===== config.mk =====
export PLATFORM = asap7
export DESIGN_NAME = rbit_source
export DESIGN_NICKNAME = d
export VERILOG_FILES = /design/src/rtl/rbit_pkg.sv /design/src/rtl/lfsr_core.sv /design/src/rtl/rbit_source.sv
export SDC_FILE = /design/constraint.sdc
export NUM_CORES = 1
export LEC_CHECK = 0
export ABC_AREA = 1
export ABC_CLOCK_PERIOD_IN_PS = 250
export BUFFER_PORTS_ARGS = -buffer_cell BUFx4_ASAP7_75t_R
export CORE_MARGIN = 1
export CORE_UTILIZATION = 54
export CORNER = BC
export DETAILED_ROUTE_END_ITERATION = 8
export PLACE_DENSITY = 0.77
export SETUP_SLACK_MARGIN = 40.0
export SYNTH_ARGS = -nofsm -noshare
export SYNTH_HDL_FRONTEND = slang
export SYNTH_HIERARCHICAL = 1
export SYNTH_MINIMUM_KEEP_SIZE = 0
export SYNTH_SLANG_ARGS = --single-unit

===== constraint.sdc =====
# times in ps, capacitances in fF
create_clock -name clk -period 250 [get_ports clk]
set_input_delay 12.5 -clock clk [delete_from_list [all_inputs] [get_ports clk]]
set_output_delay 12.5 -clock clk [all_outputs]
set_load 2 [all_outputs]

===== src/rtl/rbit_pkg.sv =====
// Shared constants, FSM state type and the Galois LFSR step for the random-bit source.
package rbit_pkg;

  localparam int unsigned RBIT_LFSR_W = 16;
  localparam logic [RBIT_LFSR_W-1:0] RBIT_TAPS = 16'hB400;
  localparam logic [RBIT_LFSR_W-1:0] RBIT_DEFAULT_SEED = 16'hACE1;
  localparam int unsigned RBIT_DIV_W = 8;

  typedef enum logic [1:0] {
    IDLE,
    SEED,
    RUN,
    HOLD
  } state_e;

  // Returns {next_lfsr, emitted_bit}; the emitted bit is the one shifted out of bit 0.
  function automatic logic [RBIT_LFSR_W:0] lfsr_step(
    input logic [RBIT_LFSR_W-1:0] s,
    input logic [RBIT_LFSR_W-1:0] taps
  );
    return {(s >> 1) ^ (s[0] ? taps : '0), s[0]};
  endfunction

endpackage


===== src/rtl/lfsr_core.sv =====
// Galois LFSR register with serial seed load, step and default-reload controls.
module lfsr_core
  import rbit_pkg::*;
#(
  parameter int unsigned       LFSR_W       = RBIT_LFSR_W,
  parameter logic [LFSR_W-1:0] TAPS         = RBIT_TAPS,
  parameter logic [LFSR_W-1:0] DEFAULT_SEED = RBIT_DEFAULT_SEED
) (
  input  logic clk_i,
  input  logic rst_n_i,
  input  logic load_serial_i,
  input  logic seed_bit_i,
  input  logic step_i,
  input  logic reload_default_i,
  output logic bit_o,
  output logic zero_o
);

  logic [LFSR_W-1:0] lfsr_q, lfsr_d;
  logic [LFSR_W:0]   step_res;

  always_comb begin
    step_res = lfsr_step(lfsr_q, TAPS);
    lfsr_d   = lfsr_q;
    if (reload_default_i) begin
      lfsr_d = DEFAULT_SEED;
    end else if (load_serial_i) begin
      lfsr_d = {seed_bit_i, lfsr_q[LFSR_W-1:1]};
    end else if (step_i) begin
      lfsr_d = step_res[LFSR_W:1];
    end
  end

  always_ff @(posedge clk_i) begin
    if (!rst_n_i) begin
      lfsr_q <= DEFAULT_SEED;
    end else begin
      lfsr_q <= lfsr_d;
    end
  end

  assign bit_o  = step_res[0];
  assign zero_o = (lfsr_q == '0);

endmodule


===== src/rtl/rbit_source.sv =====
// Serial random-bit source: prescaled Galois LFSR, serial seed load, valid/ready output.
// Optional Von Neumann debiasing of raw LFSR pairs when RBIT_VON_NEUMANN_EN is defined.
module rbit_source
  import rbit_pkg::*;
#(
  parameter int unsigned       LFSR_W       = RBIT_LFSR_W,
  parameter logic [LFSR_W-1:0] TAPS         = RBIT_TAPS,
  parameter logic [LFSR_W-1:0] DEFAULT_SEED = RBIT_DEFAULT_SEED,
  parameter int unsigned       DIV_W        = RBIT_DIV_W
) (
  input  logic             clk,
  input  logic             rst_n,
  input  logic             en,
  input  logic [DIV_W-1:0] div,
  input  logic             seed_we,
  input  logic             seed_bit,
  output logic             rbit,
  output logic             rbit_valid,
  input  logic             rbit_ready,
  output logic             lockup
);

  state_e           state_q, state_d;
  logic [DIV_W-1:0] cnt_q, cnt_d;
  logic             rbit_q, rbit_d;
  logic             valid_q, valid_d;
  logic             lockup_q, lockup_d;

  logic load_serial, step, reload;
  logic raw_bit, lfsr_zero;
  logic tick, xfer, emit, out_bit;

  lfsr_core #(
    .LFSR_W      (LFSR_W),
    .TAPS        (TAPS),
    .DEFAULT_SEED(DEFAULT_SEED)
  ) u_core (
    .clk_i           (clk),
    .rst_n_i         (rst_n),
    .load_serial_i   (load_serial),
    .seed_bit_i      (seed_bit),
    .step_i          (step),
    .reload_default_i(reload),
    .bit_o           (raw_bit),
    .zero_o          (lfsr_zero)
  );

  assign tick = (cnt_q == div);
  assign xfer = valid_q && rbit_ready;

`ifdef RBIT_VON_NEUMANN_EN
  logic pair_q, pair_d;
  logic first_q, first_d;

  // A step only produces output on the second bit of an unequal pair; the first bit is emitted.
  assign emit    = pair_q && (first_q != raw_bit);
  assign out_bit = first_q;

  always_comb begin
    pair_d  = pair_q;
    first_d = first_q;
    if (seed_we || !en || reload) begin
      pair_d = 1'b0;
    end else if (step) begin
      if (!pair_q) begin
        pair_d  = 1'b1;
        first_d = raw_bit;
      end else begin
        pair_d = 1'b0;
      end
    end
  end

  always_ff @(posedge clk) begin
    if (!rst_n) begin
      pair_q  <= 1'b0;
      first_q <= 1'b0;
    end else begin
      pair_q  <= pair_d;
      first_q <= first_d;
    end
  end
`else
  assign emit    = 1'b1;
  assign out_bit = raw_bit;
`endif

  always_comb begin
    state_d     = state_q;
    cnt_d       = cnt_q;
    rbit_d      = rbit_q;
    valid_d     = valid_q;
    lockup_d    = 1'b0;
    load_serial = 1'b0;
    step        = 1'b0;
    reload      = 1'b0;

    if (seed_we) begin
      state_d     = SEED;
      load_serial = 1'b1;
      valid_d     = 1'b0;
      cnt_d       = '0;
    end else if (state_q == SEED) begin
      state_d = en ? RUN : IDLE;
      cnt_d   = '0;
      valid_d = 1'b0;
      if (lfsr_zero) begin
        reload   = 1'b1;
        lockup_d = 1'b1;
      end
    end else if (!en) begin
      state_d = IDLE;
      valid_d = 1'b0;
      cnt_d   = '0;
    end else begin
      case (state_q)
        IDLE: begin
          state_d = RUN;
          cnt_d   = '0;
        end
        RUN: begin
          if (lfsr_zero) begin
            reload   = 1'b1;
            lockup_d = 1'b1;
            cnt_d    = '0;
            if (xfer) valid_d = 1'b0;
          end else if (tick) begin
            // Park the step rather than overwrite a bit the consumer has not taken.
            if (emit && valid_q && !rbit_ready) begin
              state_d = HOLD;
            end else begin
              step  = 1'b1;
              cnt_d = '0;
            end
          end else begin
            cnt_d = cnt_q + 1'b1;
            if (xfer) valid_d = 1'b0;
          end
        end
        HOLD: begin
          if (lfsr_zero) begin
            reload   = 1'b1;
            lockup_d = 1'b1;
            cnt_d    = '0;
            state_d  = RUN;
            if (xfer) valid_d = 1'b0;
          end else if (xfer) begin
            step    = 1'b1;
            cnt_d   = '0;
            state_d = RUN;
          end else begin
            cnt_d = div;
          end
        end
        default: state_d = IDLE;
      endcase
    end

    if (step) begin
      if (emit) begin
        rbit_d  = out_bit;
        valid_d = 1'b1;
      end else if (xfer) begin
        valid_d = 1'b0;
      end
    end
  end

  always_ff @(posedge clk) begin
    if (!rst_n) begin
      state_q  <= IDLE;
      cnt_q    <= '0;
      rbit_q   <= 1'b0;
      valid_q  <= 1'b0;
      lockup_q <= 1'b0;
    end else begin
      state_q  <= state_d;
      cnt_q    <= cnt_d;
      rbit_q   <= rbit_d;
      valid_q  <= valid_d;
      lockup_q <= lockup_d;
    end
  end

  assign rbit       = rbit_q;
  assign rbit_valid = valid_q;
  assign lockup     = lockup_q;

endmodule


===== asap7_excerpts/config.mk =====
# Some lines of asap7/config.mk
# The design's config.mk overrides what is set with ?=.
export DONT_USE_CELLS          = *x1p*_ASAP7* *xp*_ASAP7*
export DONT_USE_CELLS          += SDF* ICG*
export MIN_ROUTING_LAYER       ?= M2
export MIN_CLK_ROUTING_LAYER   ?= M4
export MAX_ROUTING_LAYER       ?= M7

===== asap7_excerpts/tech.lef =====
# Some lines of asap7/lef/asap7_tech_1x_201209.lef
LAYER M1
  TYPE ROUTING ;
  DIRECTION VERTICAL ;
  PITCH 0.036 ;
  WIDTH 0.018 ;
END M1
LAYER M2
  TYPE ROUTING ;
  DIRECTION HORIZONTAL ;
  WIDTH 0.018 ;
  PITCH 0.045 0.036 ;
END M2
LAYER M3
  TYPE ROUTING ;
  DIRECTION VERTICAL ;
  PITCH 0.036 ;
  WIDTH 0.018 ;
END M3
LAYER M4
  TYPE ROUTING ;
  DIRECTION HORIZONTAL ;
  PITCH 0.048 ;
  WIDTH 0.024 ;
END M4
LAYER M5
  TYPE ROUTING ;
  DIRECTION VERTICAL ;
  PITCH 0.048 ;
  WIDTH 0.024 ;
END M5
LAYER M6
  TYPE ROUTING ;
  DIRECTION HORIZONTAL ;
  PITCH 0.064 ;
  WIDTH 0.032 ;
END M6
LAYER M7
  TYPE ROUTING ;
  DIRECTION VERTICAL ;
  PITCH 0.064 ;
  WIDTH 0.032 ;
  TYPE ROUTING ;
  DIRECTION VERTICAL ;
END M7
# Some lines of asap7/lef/asap7sc7p5t_28_R_1x_220121a.lef
SITE asap7sc7p5t
  CLASS CORE ;
  SIZE 0.054 BY 0.270 ;
END asap7sc7p5t

===== asap7_excerpts/setRC.tcl =====
# Some lines of asap7/setRC.tcl
# kohm/um and fF/um, for estimates until the routed wires are extracted.
set_layer_rc -layer M2 -resistance 4.62311E-02 -capacitance 1.84542E-01
set_layer_rc -layer M3 -resistance 3.63251E-02 -capacitance 1.53955E-01
set_layer_rc -layer M4 -resistance 2.03083E-02 -capacitance 1.89434E-01
set_layer_rc -layer M5 -resistance 1.93005E-02 -capacitance 1.71593E-01
set_layer_rc -layer M6 -resistance 1.18619E-02 -capacitance 1.76146E-01
set_layer_rc -layer M7 -resistance 1.25311E-02 -capacitance 1.47030E-01
set_wire_rc -signal -resistance 3.23151E-02 -capacitance 1.73323E-01
set_wire_rc -clock -resistance 5.13971E-02 -capacitance 1.44549E-01

===== asap7_excerpts/cells.lib =====
/* An excerpt, not the whole library; the values are those that the flow read. It holds, for a
   selection of cell families, the type with the most instances after synthesis of run 1. It also
   covers part of the worst setup path after synthesis of run 1. Some of that path's arcs have their
   delay table, with only the index points near the path's slews and loads. Where several tables fit
   an arc's edges, the slowest sets its delay; tables that set no delay on this path are left out.
   The other tables are samples, cut to their first index points. Units and nominal conditions, the
   same in each file, are given once. Other cells, attributes and tables are omitted. */
/* asap7/lib/NLDM/asap7sc7p5t_AO_RVT_FF_nldm_211120.lib.gz */
library (asap7sc7p5t_AO_RVT_FF_nldm_211120) {
  delay_model : table_lookup;
  capacitive_load_unit (1,ff);
  leakage_power_unit : "1pW";
  time_unit : "1ps";
  voltage_unit : "1V";
  nom_temperature : 0;
  nom_voltage : 0.77;
  operating_conditions (PVT_0P77V_0C) {
    process : 1;
    temperature : 0;
    voltage : 0.77;
  }
  lu_table_template (delay_template_7x7_x1) {
    variable_1 : input_net_transition;
    variable_2 : total_output_net_capacitance;
  }
  cell (AOI21x1_ASAP7_75t_R) {
    area : 0.11664;
    pin (Y) {
      direction : output;
      function : "(!A1 * !B) + (!A2 * !B)";
      timing () {
        related_pin : "B";
        timing_sense : negative_unate;
        timing_type : combinational;
        when : "(A1 * !A2)";
        cell_rise (delay_template_7x7_x1) {
          index_1 ("5, 10, 20");
          index_2 ("0.36, 0.72, 1.44");
          values ( \
            "6.58224, 7.57425, 9.47029", \
            "8.05003, 9.04459, 10.9626", \
            "10.1169, 11.4443, 13.8547" \
          );
        }
      }
    }
    pin (A1) {
      direction : input;
      capacitance : 1.23979;
    }
    pin (A2) {
      direction : input;
      capacitance : 1.08977;
    }
    pin (B) {
      direction : input;
      capacitance : 1.24162;
    }
  }
}
/* asap7/lib/NLDM/asap7sc7p5t_INVBUF_RVT_FF_nldm_220122.lib.gz */
library (asap7sc7p5t_INVBUF_RVT_FF_nldm_211120) {
  lu_table_template (delay_template_7x7_x1) {
    variable_1 : input_net_transition;
    variable_2 : total_output_net_capacitance;
  }
  cell (INVx1_ASAP7_75t_R) {
    area : 0.04374;
    leakage_power () {
      value : 32.6162;
    }
    pin (Y) {
      direction : output;
      function : "!A";
      timing () {
        related_pin : "A";
        timing_sense : negative_unate;
        timing_type : combinational;
        cell_fall (delay_template_7x7_x1) {
          index_1 ("10, 20");
          index_2 ("0.72, 1.44, 2.88, 5.76");
          values ( \
            "5.91043, 7.93671, 11.3697, 17.9746", \
            "7.4414, 10.1602, 14.3589, 21.2492" \
          );
        }
      }
    }
    pin (A) {
      direction : input;
      capacitance : 0.683716;
    }
  }
}
/* asap7/lib/NLDM/asap7sc7p5t_OA_RVT_FF_nldm_211120.lib.gz */
library (asap7sc7p5t_OA_RVT_FF_nldm_211120) {
  lu_table_template (delay_template_7x7_x1) {
    variable_1 : input_net_transition;
    variable_2 : total_output_net_capacitance;
  }
  cell (OAI21x1_ASAP7_75t_R) {
    area : 0.11664;
    pin (Y) {
      direction : output;
      function : "(!A1 * !A2) + (!B)";
      timing () {
        related_pin : "B";
        timing_sense : negative_unate;
        timing_type : combinational;
        when : "(!A1 * A2)";
        cell_rise (delay_template_7x7_x1) {
          index_1 ("5, 10, 20");
          index_2 ("0.72, 1.44, 2.88");
          values ( \
            "4.5153, 5.54415, 7.57303", \
            "5.77036, 7.0775, 9.24196", \
            "7.50921, 9.28714, 12.1151" \
          );
        }
      }
    }
    pin (A1) {
      direction : input;
      capacitance : 1.23921;
    }
    pin (A2) {
      direction : input;
      capacitance : 1.07892;
    }
    pin (B) {
      direction : input;
      capacitance : 1.37889;
    }
  }
}
/* asap7/lib/NLDM/asap7sc7p5t_SIMPLE_RVT_FF_nldm_211120.lib.gz */
library (asap7sc7p5t_SIMPLE_RVT_FF_nldm_250407) {
  lu_table_template (delay_template_7x7) {
    variable_1 : input_net_transition;
    variable_2 : total_output_net_capacitance;
  }
  cell (NAND2x1_ASAP7_75t_R) {
    area : 0.08748;
    cell_leakage_power : 73.0228;
    leakage_power () {
      value : 73.0228;
    }
    pin (Y) {
      direction : output;
      function : "(!A) + (!B)";
      timing () {
        related_pin : "B";
        timing_sense : negative_unate;
        timing_type : combinational;
        cell_fall (delay_template_7x7) {
          index_1 ("10, 20");
          index_2 ("1.44, 2.88");
          values ( \
            "8.04685, 11.0664", \
            "9.95867, 13.8238" \
          );
        }
      }
    }
    pin (A) {
      direction : input;
      capacitance : 1.07898;
    }
    pin (B) {
      direction : input;
      capacitance : 1.08055;
    }
  }
  cell (NOR2x1_ASAP7_75t_R) {
    area : 0.08748;
    cell_leakage_power : 45.8729;
    leakage_power () {
      value : 45.8729;
    }
    pin (Y) {
      direction : output;
      function : "(!A * !B)";
    }
    pin (A) {
      direction : input;
      capacitance : 1.08944;
    }
    pin (B) {
      direction : input;
      capacitance : 1.10419;
    }
  }
}
/* asap7/lib/NLDM/asap7sc7p5t_SEQ_RVT_FF_nldm_220123.lib */
library (asap7sc7p5t_SEQ_RVT_FF_nldm_220123) {
  power_lut_template (passive_power_template_7x1) {
    variable_1 : input_transition_time;
  }
  cell (DFFHQNx1_ASAP7_75t_R) {
    area : 0.2916;
    leakage_power () {
      value : 150.698;
    }
    pin (QN) {
      direction : output;
      function : "IQN";
    }
    pin (CLK) {
      direction : input;
      capacitance : 0.52201;
      internal_power () {
        when : "(!D * !QN)";
        fall_power (passive_power_template_7x1) {
          index_1 ("5, 10, 20");
          values ( \
            "0.729938, 0.724046, 0.718802" \
          );
        }
      }
    }
    pin (D) {
      direction : input;
      capacitance : 0.62135;
    }
    ff (IQN,IQNN) {
      clocked_on : "CLK";
      next_state : "!D";
    }
  }
}

# Word-level counts from Yosys, hierarchy flattened
# Cells that the tools add are included.
dict set report op_classes {
  n_bitwise 3
  n_eq_ne 16
  mux 43
  n_reduce_logical 15
  n_addsub 1
}
# operator n
set op_table {}
lappend op_table {{$mux W16} 3}
lappend op_table {{$mux W8} 5}
lappend op_table {{$pmux W8 S3} 1}
lappend op_table {{$mux W1} 23}
lappend op_table {{$ne A5 B5 Y1 const B} 4}
lappend op_table {{$logic_not A16 Y1} 1}
lappend op_table {{$mux W2} 8}
lappend op_table {{$ne A4 B4 Y1 const B} 4}
lappend op_table {{$xor A15 B16 Y16} 1}
lappend op_table {{$ne A6 B6 Y1 const B} 2}
lappend op_table {{$add A8 B1 Y8 const B} 1}
lappend op_table {{$eq A8 B8 Y1} 1}
lappend op_table {{$reduce_and A4 Y1} 2}
lappend op_table {{$ne A7 B7 Y1 const B} 1}
lappend op_table {{$ne A6 B1 Y1 const B} 1}
lappend op_table {{$pmux W2 S3} 1}
lappend op_table {{$reduce_or A2 Y1} 3}
lappend op_table {{$eq A2 B2 Y1 const B} 2}
lappend op_table {{$pmux W1 S2} 2}
lappend op_table {{$reduce_or A4 Y1} 1}
lappend op_table {{$reduce_and A3 Y1} 1}
lappend op_table {{$reduce_bool A3 Y1} 1}
lappend op_table {{$eq A2 B1 Y1 const B} 1}
lappend op_table {{$logic_and A1 B1 Y1} 2}
lappend op_table {{other kinds (5)} 6}
dict set report totals {
  regBits 29
  wordCells 85
}

# Longest topological paths before layout
# Gate-level depths: netlist of run 1.
dict set report logic_depth {
  ltp_word 11
  ltp_mapped 15
}

# Modules after synthesis
# The synthesis of run 1 kept the hierarchy.
# module instances cells_each area_each_um2 seq_area_each_um2
set by_module_without_submodules {}
lappend by_module_without_submodules {rbit_source 1 138 16.271 3.791}
lappend by_module_without_submodules {lfsr_core 1 94 12.845 4.666}

# Least setup slack after synthesis of run 1
# OpenSTA, ideal clock, no wires.
dict set report synth_timing {
  path_type {register to register}
  from {reg u_core.lfsr_q[2]}
  to {reg u_core.lfsr_q[12]}
  setup_slack_ps -9.6
  period_less_slack_ps 259.6
  arrival_ps 244.9
  stages_incl_launch_ff 16
  setup_ps 14.7
  path_cell_list {DFFHQNx1 NAND2x1 NOR2x1 NAND2x1 NOR2x1 INVx1 AND4x1 INVx1 OAI21x1 NAND2x1 INVx1 BUFx6f INVx1 NAND2x2 OAI21x1 AOI21x1}
}
dict set report synth_between {
  elab_chain_cells 7
  elab_cells_between_ends 14
  classes_between {mux (11); reduce/logical (3)}
}
# item line_no
set synth_lines {}
lappend synth_lines {{start, declared} lfsr_core.sv:19} ;# logic [LFSR_W-1:0] lfsr_q, lfsr_d;
lappend synth_lines {{start signal, assigned} lfsr_core.sv:38} ;# lfsr_q <= lfsr_d;
lappend synth_lines {{$logic_not A16 Y1 *} lfsr_core.sv:43} ;# assign zero_o = (lfsr_q == '0);
lappend synth_lines {{named net lfsr_zero} rbit_source.sv:30} ;# logic raw_bit, lfsr_zero;
lappend synth_lines {{$mux W1 (on tied branches)} {rbit_source.sv:141, rbit_source.sv:122}}
lappend synth_lines {{$pmux W1 S2 *} rbit_source.sv:116} ;# case (state_q)
lappend synth_lines {{$mux W1 *} rbit_source.sv:111} ;# end else if (!en) begin
lappend synth_lines {{$mux W1 *} rbit_source.sv:103} ;# end else if (state_q == SEED) begin
lappend synth_lines {{$mux W1 *} rbit_source.sv:98} ;# if (seed_we) begin
lappend synth_lines {{named net step} rbit_source.sv:29} ;# logic load_serial, step, reload;
lappend synth_lines {{$reduce_bool A2 Y1 (no line) *} n/a}
# The timed path passes the listed nets; every way through them passes the cells marked *.
# A chain may end at the register's enable or synchronous reset.

# Worst setup path after layout of run 1
dict set report layout_timing {
  from {reg cnt_q[3]}
  to {reg u_core.lfsr_q[5]}
}
dict set report layout_between {
  elab_chain_cells 8
}
# item line_no
set layout_lines {}
lappend layout_lines {{start, declared} rbit_source.sv:24} ;# logic [DIV_W-1:0] cnt_q, cnt_d;
lappend layout_lines {{start signal, assigned} rbit_source.sv:178} ;# cnt_q <= cnt_d;
lappend layout_lines {{$eq A8 B8 Y1} rbit_source.sv:48} ;# assign tick = (cnt_q == div);
lappend layout_lines {{$mux W1} rbit_source.sv:127} ;# end else if (tick) begin
lappend layout_lines {{$mux W1} rbit_source.sv:122} ;# if (lfsr_zero) begin
lappend layout_lines {{$pmux W1 S2} rbit_source.sv:116}
lappend layout_lines {{$mux W1} rbit_source.sv:111}
lappend layout_lines {{$mux W1} rbit_source.sv:103}
lappend layout_lines {{$mux W1} rbit_source.sv:98}
lappend layout_lines {{named net step} rbit_source.sv:29}
lappend layout_lines {{$reduce_bool A2 Y1 (no line)} n/a}
# The timed path passes the listed nets, and every way through them passes these cells.

# Use of the excerpt's cells after synthesis of run 1
# lib_cell n total_area_um2
set synth_cells_by_type {}
lappend synth_cells_by_type {INVx1 39 1.706}
lappend synth_cells_by_type {NAND2x1 31 2.712}
lappend synth_cells_by_type {DFFHQNx1 29 8.456}
lappend synth_cells_by_type {NOR2x1 24 2.100}
lappend synth_cells_by_type {AOI21x1 16 1.866}
lappend synth_cells_by_type {OAI21x1 9 1.050}
lappend synth_cells_by_type {{other types (20)} 84 11.227}
lappend synth_cells_by_type {{all cells} 232 29.116}

# Slew, load and delay along the worst setup path after synthesis of run 1
# OpenSTA, ideal clock, no wires.
dict set report synth_path_start {
  path_type {register to register}
  launch_clock_arrival_ps 0.0
}
# lib_cell arc edge_in_out in_slew_ps load_cap_fF arc_delay_ps out_arrival_ps
set synth_path_arcs {}
lappend synth_path_arcs {DFFHQNx1 CLK->QN rise->fall 0.0 2.59 38.9 38.9}
lappend synth_path_arcs {NAND2x1 A->Y fall->rise 23.3 1.05 14.1 53.0}
lappend synth_path_arcs {NOR2x1 A->Y rise->fall 15.2 1.05 10.6 63.6}
lappend synth_path_arcs {NAND2x1 A->Y fall->rise 11.5 1.10 10.9 74.6}
lappend synth_path_arcs {NOR2x1 B->Y rise->fall 12.7 3.29 14.4 88.9}
lappend synth_path_arcs {INVx1 A->Y fall->rise 21.2 4.61 21.0 109.9}
lappend synth_path_arcs {AND4x1 D->Y rise->rise 31.0 1.93 28.5 138.5}
lappend synth_path_arcs {INVx1 A->Y rise->fall 17.9 1.38 9.5 147.9}
lappend synth_path_arcs {OAI21x1 B->Y fall->rise 11.3 2.32 8.7 156.7}
lappend synth_path_arcs {NAND2x1 B->Y rise->fall 19.9 2.32 12.3 169.0}
lappend synth_path_arcs {INVx1 A->Y fall->rise 16.2 1.33 10.1 179.1}
lappend synth_path_arcs {BUFx6f A->Y rise->rise 12.4 6.74 15.5 194.6}
lappend synth_path_arcs {INVx1 A->Y rise->fall 10.2 3.49 12.8 207.4}
lappend synth_path_arcs {NAND2x2 B->Y fall->rise 19.0 5.54 16.7 224.2}
lappend synth_path_arcs {OAI21x1 A2->Y rise->fall 23.3 1.24 10.0 234.2}
lappend synth_path_arcs {AOI21x1 B->Y fall->rise 18.4 0.62 10.7 244.9}
dict set report synth_path_end {
  arrival_ps 244.9
  t_required_ps 235.3
  setup_slack_ps -9.6
}

==> summary.md, run 1 <==
| Metric | Value |
|---|---|
| Post-detailed-routing wire length | `roughly 480 um` |
| Worst-skew pair later-pin latency | `about 37 ps` |
| # fillers | `274` |
| Max_cap viols | `0` |
| Cell mode on critical path | `NAND2x1` |
| Crit share post-route | `0.920` |
| Vias | `a little over 2000` |
| Vias in the first global route | `1943` |
| Static Leak | `approximately 24 nW` |
| Worst hold path class | `in -> reg` |
| Setup TNS | `0 ps` |
| Tot GR Track Use | `0.0723` |
| Max-slew headroom | `0.773` |
| Average routed wire per standard cell | `1.38 um` |
| Total nets after synthesis | `around 250` |
| Initial Util | `0.569` |
| Most common cell after layout, fill and taps aside | `INVx1` |
| Crit Path Max Fanout | `10` |
| Yosys top cell area share | `0.290` |
| Clk buf depth | `2` |
| RR Endpoint | `u_core/lfsr_q[5]` |
| Max VDD drop | `about 2.2 mV` |
| CTS sink cnt | `29` |
| Max incr delay on CP | `approximately 43 ps` |
| Syn_area_per_cell | `about 0.13 um^2` |
| Rows | `26` |
| Overall die height | `9.34 um` |
| Antenna-violating nets left | `0` |
| Max-slew violation count | `0` |
| Final WS setup | `around 20 ps` |
| Grt ovf | `0` |
| Synth Instances | `around 230` |
| Tmin final | `230 ps` |
| Antenna Cells | `0` |
| Hpwl dp | `344 um` |
| Crit path from | `cnt_q[3]` |
| Synth area leader | `DFFHQNx1` |
| Reg clk slew, reported paths | `about 21 ps` |
| CP bufs+invs | `2` |
| Hold Path Origin | `seed_we` |
| DR pass1 iterations | `3` |
| YS warnings | `33` |
| Crit start category | `register` |
| Synth area leaders | `DFFHQNx1 (29%), NAND2x1 (9.3%), NOR2x1 (7.2%), AOI21x1 (6.4%), INVx1 (5.9%)` |
| First-pass GRT wire length | `a little over 800 um` |
| Cell area after synthesis | `between 20 and 30 um^2` |
| Outcome | `completed` |
| Count of final setup violators | `0` |
| IO Pins | `17` |
| Pwr per Cell Area | `10700 mW/mm^2` |
| CP arrival | `between 200 and 300 ps` |
| Chip Width | `9.34 um` |
| Peak Freq | `roughly 4300 MHz` |
| WS Path Type | `reg -> reg` |
| Port buffer count | `16` |
| Area grow syn2layout | `24.6%` |
| Crit path cell chain | `XNOR2x2 > NOR2x1 > NAND2x1 > NOR2x2 > NAND2x2 > OAI21x1 > NAND2x1 > INVx2 > NOR2x2 > BUFx12f > NAND2x1 > NAND3x1` |
| Critical R2R Launch | `cnt_q[3]` |
| CP delay by family, top | `simple AND/OR/NAND/NOR gates` |
| Required time worst endpoint | `between 200 and 300 ps` |
| Nets | `around 310` |
| Critical Path End Type | `register` |
| RSZ-0062 raised after global routing | `yes` |
| DRC | `0` |
| Post-synthesis sequential area ratio | `0.290` |
| Final hold violations | `0` |
| Async S/R FF share, synth | `0` |
| Gpl congestion | `0.516` |
| Top FF cell, synth | `DFFHQNx1` |
| 1st-iter DRT viols | `9` |
| Clk_skew | `between 3 and 4 ps` |
| Largest net degree at the start of global routing | `13` |
| CTS buffer count | `5` |
| Share of post-route cells with drive strength above 1 | `0.372` |
| Post-Place Worst Slack | `roughly 7.5 ps` |
| DIE AREA | `~87 um^2` |
| Commonest non-fill, non-tap cells in the layout | `INVx1 (35), BUFx3 (33), NAND2x1 (31)` |
| Worst hold stages | `3` |
| Distinct cells, synth | `26` |
| Post-DR vias/cell | `around 5.9` |
| Reg-to-reg slack, setup | `approximately 20 ps` |
| Hold endpoint | `u_core/lfsr_q[15]` |
| Root Buffer | `BUFx2` |
| H-tree Lvls | `2` |
| CTS tree | `built` |
| Post-synthesis register bit count | `29` |
| Core area | `roughly 51 um^2` |
| CP max stage cell | `DFFHQNx1` |
| Slew @ Worst Pin | `around 73 ps` |
| R2R depth | `12` |
## synthesized netlist by cell type (2+ instances only)
cell type   n
OA21x2      5
NAND2x2     4
NOR2x1     24
AO21x1      7
NOR2x2      5
AND2x2      3
AOI211x1    8
BUFx6f      6
OR4x1       2
XNOR2x2     7
AOI21x1    16
NAND2x1    31
NAND3x1     6
OAI21x1     9
XOR2x2      8
INVx1      39
AND3x1      8
DFFHQNx1   29
AOI22x1     8
## sequential cells by signal (all words and copies together) (netlist names)
| signal | cells |
|---|---|
| rbit | 1 |
| lockup | 1 |
| u_core/lfsr_q | 16 |
| state_q | 2 |
| cnt_q | 8 |
| rbit_valid | 1 |
## worst max-delay path by stage
| stage | to | slack (ps) | cells past startpoint |
|---|---|---|---|
| after global routing | u_core/lfsr_q[2] | 10 | 13 |
| after floorplan | u_core/lfsr_q[12] | 4 | 15 |
| after detailed placement | u_core/lfsr_q[13] | 8 | 14 |
| after CTS | u_core/lfsr_q[11] | 24 | 14 |
| final | u_core/lfsr_q[5] | 20 | 12 |
| after global placement | u_core/lfsr_q[13] | 12 | 14 |
## stage by stage
stage | instance area, um^2 | cells | power (mW) | hold WS [ps] | utilization
after floorplan | 29.2 | 232 | 0.258 | 11.6 | -
after global placement | 33.0 | 311 | 0.277 | 34.5 | 0.644
after detailed placement | 33.0 | 311 | 0.277 | 34.6 | 0.644
after CTS | 35.5 | 340 | 0.389 | 2.22 | 0.694
after global routing | 36.3 | 348 | 0.400 | 2.57 | 0.709
final | 36.3 | 348 | 0.389 | 3.68 | 0.709
## cell type report
class	count	area [um^2]	area share
multi-input cells	157	18.0	0.497
flip-flops and latches	29	8.46	0.233
repair buffers	63	5.88	0.162
inverters	39	1.79	0.0494
well taps	52	1.52	0.0418
clock buffers	7	0.554	0.0153
clock inverters	1	0.0729	0.00201
## kinds of logic after synthesis
group | Yosys count | synth area share
AND/OR/NAND/NOR | 88 | 0.302
AO/OA/AOI/OAI | 53 | 0.227
buffers and inverters | 46 | 0.0916
flip-flops | 29 | 0.290
XOR/XNOR | 16 | 0.0886
## worst register-to-register path, stage delays in order (launching register included)
cell and delay [ps]:
DFFHQNx1 43, XNOR2x2 24, NOR2x1 9, NAND2x1 16, NOR2x2 15, NAND2x2 12
OAI21x1 10, NAND2x1 18, INVx2 14, NOR2x2 14, BUFx12f 17, NAND2x1 11
NAND3x1 13
## where the power goes
part / total [mW] / switching, mW / internal, mW
logic: 0.0927 / 0.0473 / 0.0454
registers: 0.189 / 0.00635 / 0.183
clock network: 0.108 / 0.0639 / 0.0436
## per-layer routing
metal  vias up  wire [um]  GRT usage  part of all wire
M1         868          -          -                 -
M2        1079        195      0.168              0.41
M3          79        232      0.137              0.48
M4          14         38     0.0230             0.079
M5           0         13     0.0240             0.027
M6           0          0          0                 0
M7           -          0          0                 0
## what timing repair did
item / in CTS / in global routing
endpoints found under the setup margin: 25 / 25
gates resized for setup: 6 / 4
cloned: 1 / 0
endpoints found under the hold margin: 14 / 0
hold buffers: 11 / 0
setup buffers: 9 / 8
pin swaps: 7 / 22
(Power assumes the default switching activity.)
==> run 2: changes to the inputs <==
--- a/config.mk
+++ b/config.mk
@@ -8,10 +8,12 @@
 export ABC_AREA = 1
 export ABC_CLOCK_PERIOD_IN_PS = 250
 export BUFFER_PORTS_ARGS = -buffer_cell BUFx4_ASAP7_75t_R
+export CAP_MARGIN = 10
 export CORE_MARGIN = 1
 export CORE_UTILIZATION = 54
 export CORNER = BC
 export DETAILED_ROUTE_END_ITERATION = 8
+export GPL_TIMING_DRIVEN = 0
 export PLACE_DENSITY = 0.77
 export SETUP_SLACK_MARGIN = 40.0
 export SYNTH_ARGS = -nofsm -noshare
==> run 2 against run 1 <==
  * Clock skew increased by 0.40 ps
  * Clock-buffer cell count increased by 1
  * Global-route usage about the same
  * Register-to-register slack got worse by 16 ps
  * Critical path depth increased by 3
  * Maximum frequency decreased by 6.4%
  * Non-clock buffer count increased by 3
  * Final cell count increased by 0.86%
  * Combinational power about the same
  * Sequential share of layout area decreased by 0.91 points
  * Final area increased by 4.4%
  * Clock power increased by 88%
==> summary.md, run 2 (synthesis gave the netlist of run 1 again) <==
| Metric | Value |
|---|---|
| Outcome | `completed` |
| Rows | `26 (unchanged)` |
| Overall die height | `9.34 um (unchanged)` |
| WS Path Type | `reg -> reg` |
| Peak Freq | `4070 MHz (-6.4%)` |
| Slew @ Worst Pin | `75.2 ps (+2.47 ps)` |
| Average routed wire per standard cell | `1.42 um (+2.6%)` |
| Initial Util | `0.569 (unchanged)` |
| Clk_skew | `3.41 ps (+0.395 ps)` |
| DRC | `0 (unchanged)` |
| Final WS setup | `4.27 ps (-15.7 ps)` |
| Max reg flops | `16 (unchanged)` |
| Max_cap viols | `0 (unchanged)` |
| Register area | `8.49 um^2 (+0.34%)` |
| Reg clk slew, reported paths | `24 ps (+3 ps)` |
| Most common cell after layout, fill and taps aside | `INVx1` |
| Hpwl dp | `333 um (-3.1%)` |
| Max-slew headroom | `0.765 (-0.00771)` |
| Vias in the first global route | `1862 (-4.2%)` |
| # fillers | `261 (-4.7%)` |
| Vias | `2068 (+1.4%)` |
| Clock share of power | `0.418 (+0.142)` |
| CTS tree | `built` |
| Sequential share of power | `0.391 (-0.095)` |
| Required time worst endpoint | `275 ps (about the same)` |
| CTS sink cnt | `29 (unchanged)` |
| Area grow syn2layout | `30.1%` |
| Core area | `51.2 um^2 (unchanged)` |
| Post-detailed-routing wire length | `498 um (+3.5%)` |
| Comb pwr share | `0.191 (-0.047)` |
| DR pass1 iterations | `3 (unchanged)` |
| Nets | `312 (+0.97%)` |
| Pwr per Cell Area | `12800 mW/mm^2 (+19%)` |
| Placed insts | `300 (-3.5%)` |
| Pint | `361 uW (+33%)` |
| DIE AREA | `87.3 um^2 (unchanged)` |
| Final Non-Filler Cells | `351 (+0.86%)` |
| 1st-iter DRT viols | `7 (-2)` |
| Grt ovf | `0 (unchanged)` |
| Gpl congestion | `0.525 (+1.8%)` |
| Root Buffer | `BUFx2` |
| CTS buffer count | `5 (unchanged)` |
| Port buffer count | `16 (unchanged)` |
| Worst hold path class | `in -> reg` |
| Crit share post-route | `0.983 (+0.0627)` |
| Crit Path Max Fanout | `5 (-5)` |
| Final hold violations | `0 (unchanged)` |
| Post-Place Worst Slack | `-16.2 ps (-23.7 ps)` |
| Post-DR vias/cell | `5.89 (+0.51%)` |
| Static Leak | `26.0 nW (+9.5%)` |
| First-pass GRT wire length | `808 um (-0.86%)` |
| Chip Width | `9.34 um (unchanged)` |
| Share of post-route cells with drive strength above 1 | `0.401 (+0.0297)` |
| Count of final setup violators | `0 (unchanged)` |
| Sw Pwr | `124 uW (+5.2%)` |
| IO Pins | `17 (unchanged)` |
| Largest net degree at the start of global routing | `11 (-2)` |
| Largest regs | `u_core/lfsr_q: 16 flops, cnt_q: 8 flops, state_q: 2 flops` |
| Antenna-violating nets left | `0 (unchanged)` |
| Crit start category | `register` |
| Biggest register | `u_core/lfsr_q` |
| Worst-skew pair later-pin latency | `38 ps (about the same)` |
| Area of the multi-input gates | `18.5 um^2 (+2.5%)` |
| CP arrival | `270 ps (+16 ps)` |
| Max VDD drop | `5.28 mV (+150%)` |
| Clk buf depth | `2 (unchanged)` |
| Tot GR Track Use | `0.0719 (-0.000365)` |
| RSZ-0062 raised after global routing | `yes` |
| Tmin final | `246 ps (+15.7 ps)` |
| Sw Ratio | `0.255 (-0.0469)` |
| H-tree Lvls | `2 (unchanged)` |
| Commonest non-fill, non-tap cells in the layout | `INVx1 (36), BUFx3 (28), DFFHQNx1 (27)` |
| Antenna Cells | `0 (unchanged)` |
| Critical Path End Type | `register` |
| Max-slew violation count | `0 (unchanged)` |
-- run 2: cell types whose count changed in the layout (fill, tap and decap cells not counted), sizes merged --
cell  change
BUF       +4
INV       -1
-- run 2: what timing repair did --
action	CTS	global route
endpoints found under the hold margin	14	0
pin swaps	12	26
setup endpoints to repair	24	26
hold buffers	13	0
resized for setup	10	8
setup buffers	21	9
-- run 2: per-stage QoR --
stage          cell area, um^2   util  hold slack (ps)  power [mW]  TNS, ps
6_report                  37.9  0.740             4.54       0.485        0
5_1_grt                   37.9  0.740             2.96       0.495    -2.27
4_1_cts                   36.8  0.719             3.87       0.485        0
3_5_place_dp              32.3  0.631             34.7       0.274     -198
3_3_place_gp              32.3  0.631             34.5       0.273     -206
2_1_floorplan             29.2      -             11.6       0.258        0
-- run 2: metal layers --
metal,track usage,routed length (um),share of wire,vias up
M4,0.0230,33,0.066,12
M6,0,0,0,0
M1,-,-,-,874
M5,0.0220,14,0.028,0
M2,0.169,212,0.43,1111
M3,0.136,238,0.48,71
M7,0,0,0,-
-- run 2: power groups by stage --
stage | registers, mW | clock network, mW | logic, mW
2_1_floorplan | 0.197 | 0 | 0.0605
3_3_place_gp | 0.198 | 0 | 0.0753
3_5_place_dp | 0.198 | 0 | 0.0758
4_1_cts | 0.189 | 0.205 | 0.0908
5_1_grt | 0.190 | 0.209 | 0.0964
6_report | 0.189 | 0.203 | 0.0928
-- run 2: worst paths after layout --
path / start / to / slack (ps) / depth (start not counted)
max: u_core/lfsr_q[0] / u_core/lfsr_q[5] / 4 / 15
min: seed_bit / u_core/lfsr_q[15] / 5 / 4
max reg2reg: u_core/lfsr_q[0] / u_core/lfsr_q[5] / 4 / 15
min reg2reg: u_core/lfsr_q[9] / u_core/lfsr_q[8] / 49 / 2
-- run 2: layout make-up --
type | instances | share of cell area
flip-flops and latches | 29 | 0.224
repair buffers | 59 | 0.142
inverters | 39 | 0.0477
multi-input cells | 157 | 0.487
clock buffers | 8 | 0.0335
well taps | 52 | 0.0400
plain buffers | 7 | 0.0254
-- run 2: worst max-delay path, cell delays in order, from the launching register on --
cell	delay, ps
DFFHQNx1	45
NAND2x1	16
NOR2x1	10
NAND2x1	10
NOR2x1	15
INVx2	14
AND4x1	26
INVx1	9
OAI21x1	9
NAND2x1	10
INVx1	10
BUFx6f	15
INVx4	6
NAND2x2	14
NAND2x1	10
NAND3x1	10
